`src/rtl/tick_timer_pkg.sv`:
```
// Shared types and defaults for the tick_timer block.
package tick_timer_pkg;

  typedef enum logic {
    IDLE = 1'b0,
    RUN  = 1'b1
  } state_t;

  localparam int DEFAULT_WIDTH       = 16;
  localparam int DEFAULT_SYNC_STAGES = 2;

endpackage

```
`src/rtl/tick_timer_sync.sv`:
```
// tick_sync: brings the asynchronous TICK_IN level into the CLK domain and
// turns each rising edge into a single-cycle TICK pulse.
module tick_sync #(
  parameter int SYNC_STAGES = 2
) (
  input  logic CLK,
  input  logic RST,
  input  logic TICK_IN,
  output logic TICK
);

  logic [SYNC_STAGES-1:0] sync;
  logic                   prev;

  // synchronizer chain plus the delayed copy used for edge detection
  always_ff @(posedge CLK) begin
    if (RST) begin
      sync <= '0;
      prev <= 1'b0;
    end else begin
      sync <= {sync[SYNC_STAGES-2:0], TICK_IN};
      prev <= sync[SYNC_STAGES-1];
    end
  end

  // pulse is combinational so the edge after it applies the decrement
  always_comb begin
    TICK = sync[SYNC_STAGES-1] & ~prev;
  end

endmodule

```
`src/rtl/tick_timer.sv`:
```
// tick_timer: one-shot / periodic down-counter advanced by synchronized
// TICK_IN rising edges. Optional sticky IRQ under TICK_TIMER_IRQ_EN.
module tick_timer
  import tick_timer_pkg::*;
#(
  parameter int WIDTH       = DEFAULT_WIDTH,
  parameter int SYNC_STAGES = DEFAULT_SYNC_STAGES
) (
  input  logic             CLK,
  input  logic             RST,
  input  logic             TICK_IN,
  input  logic             START,
  input  logic             STOP,
  input  logic             MODE,
  input  logic [WIDTH-1:0] LOAD,
`ifdef TICK_TIMER_IRQ_EN
  input  logic             IRQ_CLR,
  output logic             IRQ,
`endif
  output logic [WIDTH-1:0] COUNT,
  output logic             BUSY,
  output logic             DONE
);

  localparam logic [WIDTH-1:0] ONE = WIDTH'(1);

  state_t           state;
  state_t           state_next;
  logic [WIDTH-1:0] count;
  logic [WIDTH-1:0] count_next;
  logic             mode_q;
  logic             mode_next;
  logic             done_q;
  logic             done_next;
  logic             tick;

  tick_sync #(
    .SYNC_STAGES(SYNC_STAGES)
  ) u_tick_sync (
    .CLK    (CLK),
    .RST    (RST),
    .TICK_IN(TICK_IN),
    .TICK   (tick)
  );

  // state register: FSM state, remaining count, latched mode, done pulse
  always_ff @(posedge CLK) begin
    if (RST) begin
      state  <= IDLE;
      count  <= '0;
      mode_q <= 1'b0;
      done_q <= 1'b0;
    end else begin
      state  <= state_next;
      count  <= count_next;
      mode_q <= mode_next;
      done_q <= done_next;
    end
  end

  // next-state logic; STOP beats START beats TICK
  always_comb begin
    state_next = state;
    count_next = count;
    mode_next  = mode_q;
    done_next  = 1'b0;
    if (STOP) begin
      state_next = IDLE;
    end else if (START) begin
      if (LOAD != '0) begin
        count_next = LOAD;
        mode_next  = MODE;
        state_next = RUN;
      end else begin
        count_next = '0;
        done_next  = 1'b1;
        state_next = IDLE;
      end
    end else begin
      case (state)
        IDLE: begin
          state_next = IDLE;
        end
        RUN: begin
          if (!tick) begin
            state_next = RUN;
          end else if (count > ONE) begin
            count_next = count - ONE;
          end else if (count == ONE) begin
            done_next = 1'b1;
            if (mode_q && (LOAD != '0)) begin
              count_next = LOAD;
            end else begin
              count_next = '0;
              state_next = IDLE;
            end
          end else begin
            // zero count in RUN cannot arise; fall back to IDLE without wrapping
            count_next = '0;
            state_next = IDLE;
          end
        end
        default: begin
          state_next = IDLE;
          count_next = '0;
        end
      endcase
    end
  end

  // output decode from registered state
  always_comb begin
    COUNT = count;
    BUSY  = (state == RUN);
    DONE  = done_q;
  end

`ifdef TICK_TIMER_IRQ_EN
  logic irq_q;

  // sticky interrupt: set on expiry, set wins over a coincident clear
  always_ff @(posedge CLK) begin
    if (RST) begin
      irq_q <= 1'b0;
    end else if (done_next) begin
      irq_q <= 1'b1;
    end else if (IRQ_CLR) begin
      irq_q <= 1'b0;
    end else begin
      irq_q <= irq_q;
    end
  end

  // interrupt output
  always_comb begin
    IRQ = irq_q;
  end
`endif

endmodule

```
`config.mk`:
```
export PLATFORM = ihp-sg13g2
export DESIGN_NAME = tick_timer
export DESIGN_NICKNAME = d
export VERILOG_FILES = /design/src/rtl/tick_timer_pkg.sv /design/src/rtl/tick_timer_sync.sv /design/src/rtl/tick_timer.sv
export SDC_FILE = /design/constraint.sdc
export NUM_CORES = 1
export LEC_CHECK = 0
export BUFFER_PORTS_ARGS = -buffer_cell sg13g2_buf_2
export CORE_UTILIZATION = 34
export CTS_CLUSTER_SIZE = 8
export DETAILED_ROUTE_END_ITERATION = 8
export PLACE_DENSITY = 0.55
export SYNTH_ARGS = -nofsm -noshare
export SYNTH_HDL_FRONTEND = slang
export SYNTH_SLANG_ARGS = --single-unit
```
`constraint.sdc`:
```
create_clock -name CLK -period 1.6 [get_ports CLK]
set_input_delay 0.4 -clock CLK [delete_from_list [all_inputs] [get_ports CLK]]
set_output_delay 0.4 -clock CLK [all_outputs]
set_load 0.02 [all_outputs]
```
==> reports/metrics.yaml, run 1 <==
timing:
  setup_tns_ns: 0
  slew-limit-headroom: 0.896
  fmax_mhz: 677
  min_period_over_period: 0.923
  fin_skew_ns: 0.00415
  finalSetupViolCount: 0
  finalCriticalPeriod_ns: 1.48
  drv_fanout: 0
  hold_viol_final: 0
  worst_pin_slew_ns: 0.260
  drv_slew: 0
  rsz0062_at_grt: "false"
hold_path:
  holdPathStages: 1
  hp-class: "flip-flop to flip-flop"
  hold_path_end: "u_tick_sync.sync[1]$_SDFF_PP0_"
  min_from: "u_tick_sync.sync[0]$_SDFF_PP0_"
setup_path:
  critPathMaxFanout: 7
  startpoint_type: "flip-flop"
  crit_arrival_ns: 1.54
  endpoint_kind: "flip-flop"
  reg2reg_slack_ns: 0.12
  r2r-start: "COUNT[2]$_SDFFE_PP0P_"
  required_ns: 1.66
  rr_endpoint: "COUNT[7]$_SDFFE_PP0P_"
  path_class: "flip-flop to flip-flop"
  reg2reg_depth: 7
finish:
  instances_no_fill: 230
  drive_above_1_share: 0.226
  antennaDiodeCount: 0
  layout_common_cells: "buf_2 (40), dfrbpq_1 (22), tiehi (22), nor2_1 (15), buf_1 (14)"
  areaGrowthSynthToFinish_pct: 24.0
  mostFrequentLayoutCell: "buf_2"
  fin_nets: 252
routing:
  dr_total_vias: 1326
  drc: 0
  drt_iter0_drc: 100
  dr_wl_metal3_mm: 2.45
  wl_mm: 5.51
  firstDrtPassIters: 4
  wl_metal4_um: 73
  drtAntennaViolNets: 0
  metal2Wirelength_mm: 2.99
  vias_per_cell: 5.77
  wire_per_inst_um: 24.0
floorplan:
  dieHeight_um: 120
  ios: 40
  rows: 22
  tap_cells: 0
  start_util: 0.351
  die_w_um: 120
  coreArea_um2: 7030
  die-area_um2: 14400
clock_network:
  clock_latency_ns: 0.19
  cts-htree-levels: 2
  cts.sinks: 22
  clkSlewWorstSetupHoldPaths_ns: 0.05
  cts_resized: 0
  clock_path_buffers: 2
  cts_root_buf: "buf_4"
  cts_tree: "done"
  numCtsBuffers: 5
run_status:
  status: "complete, no violations"
yosys:
  syn_area_um2: 2470
  synth-seq-area-share: 0.437
  synth_seq_cells: 22
  yosysUniqueCellTypes: 32
  synth.avg_cell_area_um2: 15.9
  syn_inst: 155
  synth_warnings: 1
grt:
  grt_util_all_layers: 0.0557
  grt_util_metal2: 0.140
  busiest_layer: "Metal2"
  grt_pass1_vias: 1389
  antenna_found_initial: 0
  grtUsagemetal4: 0
  grt_pass1_wl_mm: 8.81
  use_metal3: 0.0883
  grt_max_degree: 9
  grt_overflow_total: 0
power:
  netSwitchingPower_uw: 288
  swShare: 0.223
  clockPowerShare: 0.188
  power.density_nw_per_um2: 423
  power.share.sequential: 0.624
  p_leak_uw: 0.254
  p_comb_frac: 0.189
  ir_drop_mv: 2.61
  internal-power_uw: 1000
job:
  max-cap-violations: 0
place:
  place_inst: 221
  port_buffers: 39
  routabilityCongestion: 0.473
  dpl.hpwl_mm: 4.54
## state kept, by name (all words and copies together), names as in the netlist
signal            cells
COUNT                16
u_tick_sync.sync      2
BUSY                  1
DONE                  1
mode_q                1
u_tick_sync.prev      1
## layer usage
layer	share of wire	vias up
Metal5	0	-
Metal4	0.013	0
Metal2	0.54	585
Metal3	0.44	19
Metal1	-	722
## area by class of cell
type	count	area, um2
Clock buffer	5	72.6
Clock inverter	2	10.9
Fill cell	464	3970
Inverter	2	10.9
Multi-Input combinational cell	122	1250
Sequential cell	22	1080
Tie cell	22	160
Timing Repair Buffer	55	479
## how the worst max path moves through the flow
stage | start | endpoint | slack [ns] | cells past startpoint
global route | COUNT[10]$_SDFFE_PP0P_ | COUNT[6]$_SDFFE_PP0P_ | 0.02 | 7
global placement | LOAD[14] | COUNT[7]$_SDFFE_PP0P_ | 0.03 | 8
CTS | COUNT[4]$_SDFFE_PP0P_ | COUNT[7]$_SDFFE_PP0P_ | 0.11 | 7
finish | COUNT[2]$_SDFFE_PP0P_ | COUNT[7]$_SDFFE_PP0P_ | 0.12 | 7
floorplan | COUNT[4]$_SDFFE_PP0P_ | COUNT[1]$_SDFFE_PP0P_ | 0.26 | 7
detailed placement | LOAD[14] | COUNT[7]$_SDFFE_PP0P_ | 0.01 | 8
## cell families after synthesis
kind of cell              count (synthesis)  share of synthesized area
and+or+nand+nor                          78                      0.299
AOI/OAI and AO/OA                        36                      0.155
muxes                                     3                     0.0221
xor gates and xnor gates                  5                     0.0294
other                                     1                    0.00294
buffers and inverters                    10                     0.0545
DFF                                      22                      0.437
## cell usage after synthesis
library cell	instances	area share
nor2_1	15	0.044
nor2b_1	10	0.037
nor3_1	12	0.044
a21oi_1	9	0.033
nand3_1	8	0.029
mux2_1	3	0.022
nand2b_1	3	0.011
and3_1	1	0.0052
buf_8	3	0.029
nor2_2	1	0.0044
tiehi	1	0.0029
dfrbpq_1	22	0.44
xor2_1	2	0.012
a22oi_1	8	0.035
nand2_2	1	0.0044
nand3b_1	2	0.010
o21ai_1	11	0.040
buf_2	1	0.0037
buf_1	2	0.0059
inv_1	2	0.0044
nand2_1	9	0.026
a221oi_1	6	0.035
a21oi_2	1	0.0059
buf_4	2	0.012
a21o_1	1	0.0052
and4_1	1	0.0059
nand4_1	4	0.018
nor4_1	7	0.031
nor4_2	2	0.018
xnor2_1	3	0.018
or4_1	1	0.0059
or2_2	1	0.0044
## what timing repair did
item | 4_1_cts | 5_1_grt
setup buffers | 0 | 2
hold buffers | 0 | 0
endpoints found under the setup margin | 0 | 2
## critical path, cell delays in order, from the launching register on
cell      delay, ns
dfrbpq_1       0.21
nor4_2         0.25
and4_1         0.23
nand4_1        0.23
nand2_2        0.10
buf_4          0.12
a221oi_1       0.09
nor3_1         0.12
## metrics by stage
step / cell area (um2) / hold slack [ns] / util / worst slack [ns] / total power [uW]
after floorplan: 2620 / 0.246 / - / 0.263 / 983
after global placement: 2960 / 0.249 / 0.421 / 0.0277 / 1050
after detailed placement: 2960 / 0.256 / 0.421 / 0.0114 / 1050
after CTS: 3040 / 0.271 / 0.433 / 0.112 / 1300
after global routing: 3060 / 0.280 / 0.435 / 0.0235 / 1360
final: 3060 / 0.270 / 0.435 / 0.124 / 1290
## power by group through the flow
stage                     Combinational, uW  Clock [uW]  Sequential [uW]
after floorplan                         157           0              826
after global placement                  237           0              814
after detailed placement                238           0              816
after CTS                               239         257              806
after global routing                    270         284              809
final                                   244         243              806
Note: power is estimated with default switching activity, not from simulation.
==> run 2: changes to the inputs <==
--- a/config.mk
+++ b/config.mk
@@ -5,11 +5,13 @@
 export SDC_FILE = /design/constraint.sdc
 export NUM_CORES = 1
 export LEC_CHECK = 0
+export ABC_AREA = 1
+export ABC_CLOCK_PERIOD_IN_PS = 1600
 export BUFFER_PORTS_ARGS = -buffer_cell sg13g2_buf_2
 export CORE_UTILIZATION = 34
 export CTS_CLUSTER_SIZE = 8
 export DETAILED_ROUTE_END_ITERATION = 8
-export PLACE_DENSITY = 0.55
+export PLACE_DENSITY = 0.54
 export SYNTH_ARGS = -nofsm -noshare
 export SYNTH_HDL_FRONTEND = slang
 export SYNTH_SLANG_ARGS = --single-unit
==> run 2 against run 1 <==
  * Wire length up 6.6%
  * Critical path depth up 2
  * Register-to-register slack better by 0.13 ns
  * Setup slack better by 0.13 ns
  * Sequential power about the same
  * Maximum frequency up 9.8%
  * Die area up 7.5%
  * Worst hold slack worse by 0.0077 ns
  * Critical path type unchanged
  * Highest routed layer unchanged
==> reports/metrics.yaml, run 2 <==
run_status:
  status: "complete, no violations"
timing:
  setup_tns_ns: 0
  min_period_over_period: 0.840
  fin_skew_ns: 0.00199
  drv_slew: 0
  finalSetupViolCount: 0
  drv_fanout: 0
  slew-limit-headroom: 0.910
  rsz0062_at_grt: "false"
  fmax_mhz: 744
  finalCriticalPeriod_ns: 1.34
  worst_pin_slew_ns: 0.225
  hold_viol_final: 0
  worst_slack_ns: 0.256
clock_network:
  clock_path_buffers: 2
  cts_setup_buffers: 0
  cts_resized: 0
  numCtsBuffers: 5
  clock_latency_ns: 0.19
  cts_tree: "done"
  clkSlewWorstSetupHoldPaths_ns: 0.04
  cts.sinks: 22
  cts-htree-levels: 2
  cts_root_buf: "buf_4"
  hold_buffers: 0
grt:
  grt_pass1_vias: 1571
  grt_util_all_layers: 0.0552
  grt_max_degree: 9
  antenna_found_initial: 0
  grt_overflow_total: 0
  grt_pass1_wl_mm: 9.57
finish:
  largest_register_ff_count: 16
  fin_nets: 316
  mostFrequentLayoutCell: "nand2_1"
  areaGrowthSynthToFinish_pct: 22.6
  instances_no_fill: 294
  antennaDiodeCount: 0
  multiInputGateArea_um2: 1470
  fillers: 536
  seqCellArea_um2: 1080
  layout_common_cells: "nand2_1 (47), buf_2 (40), nor2_1 (36), a21oi_1 (27), inv_1 (23)"
  drive_above_1_share: 0.184
routing:
  wl_mm: 5.87
  drtAntennaViolNets: 0
  firstDrtPassIters: 4
  wire_per_inst_um: 20.0
  dr_total_vias: 1483
  vias_per_cell: 5.04
  drt_iter0_drc: 72
  drc: 0
yosys:
  synth.avg_cell_area_um2: 12.3
  ys_top_cells_by_area: "dfrbpq_1 (40%), nand2_1 (13%), nor2_1 (9.6%), a21oi_1 (9.0%), o21ai_1 (5.3%)"
  synth_flop_cell: "dfrbpq_1"
  synth_warnings: 1
  synth.most_common_cell: "nand2_1"
  yosysUniqueCellTypes: 20
  yosysTopAreaCell: "dfrbpq_1"
  synth_top_area_frac: 0.395
  synth-seq-area-share: 0.395
  synth_seq_cells: 22
  synth_commonest_cells: "nand2_1 (47), nor2_1 (36), a21oi_1 (27)"
  syn_area_um2: 2730
  syn_inst: 221
floorplan:
  dieHeight_um: 125
  die-area_um2: 15500
  start_util: 0.351
  rows: 23
  ios: 40
  coreArea_um2: 7760
  tap_cells: 0
  die_w_um: 125
power:
  p_leak_uw: 0.280
  ir_drop_mv: 4.09
  power.density_nw_per_um2: 389
setup_path:
  required_ns: 1.67
  reg2reg_depth: 9
  crit_arrival_ns: 1.42
  endpoint_kind: "flip-flop"
  startpoint_type: "flip-flop"
  path_class: "flip-flop to flip-flop"
  critPathMaxFanout: 6
hold_path:
  holdPathStages: 1
  hp-class: "flip-flop to flip-flop"
place:
  routabilityCongestion: 0.492
  place_inst: 287
  dpl.hpwl_mm: 4.87
  port_buffers: 39
  place_ws_ns: 0.152
job:
  max-cap-violations: 0
[run 2: changes by cell type after synthesis, moves of 4 or more]
cell / change
nor2_1: +21
nor3_1: -8
nand2_1: +38
a21oi_1: +18
xnor2_1: +4
inv_1: +19
nor2_2: +4
nor4_1: -7
o21ai_1: +5
a221oi_1: -6
a22oi_1: -8
[run 2: report_power, final]
group	internal, uW	total (uW)	switching (uW)
sequential	782	804	22.3
combinational	99.9	250	150
clock	119	244	125
[run 2: kinds of logic after synthesis]
family                 synth area share
flip-flops                        0.395
XOR/XNOR                         0.0373
buffers and inverters            0.0625
AO/OA/AOI/OAI                     0.148
AND/OR/NAND/NOR                   0.354
other                           0.00266
[run 2: worst paths after layout]
check                                       from                        endpoint  slack (ns)
setup / recovery           COUNT[8]$_SDFFE_PP0P_           COUNT[0]$_SDFFE_PP0P_        0.26
setup reg to reg           COUNT[8]$_SDFFE_PP0P_           COUNT[0]$_SDFFE_PP0P_        0.26
hold / removal    u_tick_sync.sync[0]$_SDFF_PP0_  u_tick_sync.sync[1]$_SDFF_PP0_        0.26
hold reg to reg   u_tick_sync.sync[0]$_SDFF_PP0_  u_tick_sync.sync[1]$_SDFF_PP0_        0.26
[run 2: metal layers]
metal / GRT usage / part of all wire / up-vias / wire (um)
Metal1: - / - / 848 / -
Metal2: 0.137 / 0.54 / 621 / 3190
Metal3: 0.0898 / 0.45 / 14 / 2630
Metal4: 0 / 0.0089 / 0 / 52
Metal5: 0 / 0 / - / 0
[run 2: per-stage QoR]
stage / hold slack (ns) / util / power, uW / cell area (um2)
3_3_place_gp: 0.255 / 0.420 / 1070 / 3260
5_1_grt: 0.279 / 0.431 / 1370 / 3340
6_report: 0.263 / 0.431 / 1300 / 3340
2_1_floorplan: 0.243 / - / 980 / 2880
3_5_place_dp: 0.252 / 0.420 / 1070 / 3260
4_1_cts: 0.266 / 0.431 / 1320 / 3340
[run 2: area by class of cell]
class | instances | share of cell area
multi-input combinational | 172 | 0.440
sequential | 22 | 0.322
timing repair buffer | 50 | 0.130
tie | 22 | 0.0478
inverter | 21 | 0.0342
clock buffer | 5 | 0.0217
clock inverter | 2 | 0.00326
[run 2: critical path, cell delays in order, from the launching register on]
cell and delay (ns):
dfrbpq_1 0.22, nor2_1 0.09, nand2_1 0.13, nor2b_1 0.11
nand3_1 0.20, nand2_2 0.07, nor2_2 0.08, buf_1 0.14
a21oi_1 0.11, a21oi_1 0.07
==> run 3: changes to the inputs <==
--- a/config.mk
+++ b/config.mk
@@ -6,7 +6,7 @@
 export NUM_CORES = 1
 export LEC_CHECK = 0
 export ABC_AREA = 1
-export ABC_CLOCK_PERIOD_IN_PS = 1600
+export ABC_CLOCK_PERIOD_IN_PS = 1400
 export BUFFER_PORTS_ARGS = -buffer_cell sg13g2_buf_2
 export CORE_UTILIZATION = 34
 export CTS_CLUSTER_SIZE = 8
==> constraint.sdc (replaced) <==
create_clock -name CLK -period 1.4 [get_ports CLK]
set_input_delay 0.35 -clock CLK [delete_from_list [all_inputs] [get_ports CLK]]
set_output_delay 0.35 -clock CLK [all_outputs]
set_load 0.02 [all_outputs]
==> run 3 against run 2 <==
  * Global-route usage barely moved
  * Clock power is 20% higher
  * Sequential cell count unchanged
  * Sequential share of layout area decreased by 0.48 points
  * Worst hold slack better by 0.0020 ns
  * Largest power group unchanged
==> reports/metrics.yaml, run 3 (synthesis results as in run 2) <==
grt:
  grt_pass1_vias: 1575
  grt_pass1_wl_mm: 9.55
  antenna_found_initial: 0
  grt_overflow_total: 0
  grt_max_degree: 9
  grt_util_all_layers: 0.0553
finish:
  fillers: 529
  layout_common_cells: "nand2_1 (46), buf_2 (40), nor2_1 (36), a21oi_1 (27), inv_1 (23)"
  fin_util: 0.438
  areaGrowthSynthToFinish_pct: 24.6
  instances_no_fill: 299
  antennaDiodeCount: 0
  mostFrequentLayoutCell: "nand2_1"
  largest_register_ff_count: 16
  drive_above_1_share: 0.194
  fin_nets: 321
timing:
  fmax_mhz: 793
  worst_pin_slew_ns: 0.221
  finalSetupViolCount: 0
  slew-limit-headroom: 0.912
  finalCriticalPeriod_ns: 1.26
  drv_slew: 0
  hold_viol_final: 0
  fin_skew_ns: 0.00656
  min_period_over_period: 0.901
  worst_slack_ns: 0.139
  drv_fanout: 0
floorplan:
  die-area_um2: 15500
  start_util: 0.351
  die_w_um: 125
  rows: 23
  ios: 40
  dieHeight_um: 125
  coreArea_um2: 7760
  tap_cells: 0
routing:
  firstDrtPassIters: 4
  wire_per_inst_um: 20.3
  wl_mm: 6.06
  drtAntennaViolNets: 0
  metal2Wirelength_mm: 3.17
  vias_per_cell: 5.12
  drc: 0
  wl_metal4_um: 106
  dr_total_vias: 1531
  dr_wl_metal3_mm: 2.78
  drt_iter0_drc: 55
setup_path:
  crit_arrival_ns: 1.33
  critPathMaxFanout: 4
  required_ns: 1.47
  path_class: "flip-flop to flip-flop"
  startpoint_type: "flip-flop"
  cpMaxStageDelayCell: "dfrbpq_1"
  reg2reg_slack_ns: 0.14
  cpMostUsedCell: "nand2_1"
  endpoint_kind: "flip-flop"
  critical-path-max-stage-delay_ns: 0.22
  crit_chain: "nor2_2, nand3_1, nor2_2, buf_1, nand2_1, nand2_1, nand2_1, nor2_1, nor2_1, a21oi_1"
place:
  routabilityCongestion: 0.491
  port_buffers: 39
  place_ws_ns: 0.0453
  place_inst: 292
  dpl.hpwl_mm: 5.01
clock_network:
  cts_setup_buffers: 0
  clock_latency_ns: 0.20
  cts.sinks: 22
  clkSlewWorstSetupHoldPaths_ns: 0.05
  cts_root_buf: "buf_4"
  numCtsBuffers: 5
  cts-htree-levels: 2
  clock_path_buffers: 2
  cts_tree: "done"
power:
  ir_drop_mv: 6.20
  power.density_nw_per_um2: 443
  p_leak_uw: 0.276
job:
  max-cap-violations: 0
run_status:
  status: "complete, no violations"
hold_path:
  hp-class: "flip-flop to flip-flop"
## run 3: through the flow
stage / total power (uW) / setup TNS (ns) / hold slack [ns] / instance area, um2
floorplan: 1120 / 0 / 0.243 / 2880
global placement: 1220 / 0 / 0.256 / 3300
detailed placement: 1220 / 0 / 0.255 / 3300
CTS: 1520 / 0 / 0.269 / 3380
global route: 1580 / -0.00542 / 0.276 / 3400
finish: 1510 / 0 / 0.265 / 3400
## run 3: path summary, 6_finish.rpt
path                                        from                        endpoint  cells past startpoint
setup reg to reg           COUNT[5]$_SDFFE_PP0P_          COUNT[11]$_SDFFE_PP0P_                     10
setup / recovery           COUNT[5]$_SDFFE_PP0P_          COUNT[11]$_SDFFE_PP0P_                     10
hold reg to reg   u_tick_sync.sync[0]$_SDFF_PP0_  u_tick_sync.sync[1]$_SDFF_PP0_                      1
hold / removal    u_tick_sync.sync[0]$_SDFF_PP0_  u_tick_sync.sync[1]$_SDFF_PP0_                      1
## run 3: layout make-up
cell class              instances  area (um2)  share of cell area
inverters                      21         114              0.0336
flip-flops and latches         22        1080               0.318
clock inverters                 2        10.9             0.00320
repair buffers                 55         486               0.143
clock buffers                   5        72.6              0.0214
tie cells                      22         160              0.0470
multi-input cells             172        1480               0.434
## run 3: layer usage
metal	vias to the layer above	global-route usage	share of wire
Metal1	856	-	-
Metal2	661	0.133	0.52
Metal3	14	0.0907	0.46
Metal4	0	0.00245	0.018
Metal5	-	0	0
## run 3: what timing repair did
item	in CTS	in global routing
hold buffers	0	0
resized for setup	0	5
setup endpoints to repair	0	12
## run 3: worst max-delay path: cells and delay by family, from the launching register on
family          cells  cell delay (ns)
buf+inv             1             0.14
compound gates      1             0.07
simple gates        8             0.70
flops               1             0.22
## run 3: where the power goes
group | internal, uW | total [uW] | switching [uW]
clock | 136 | 292 | 156
combinational | 119 | 298 | 178
sequential | 894 | 917 | 23.1
total | 1150 | 1510 | 357
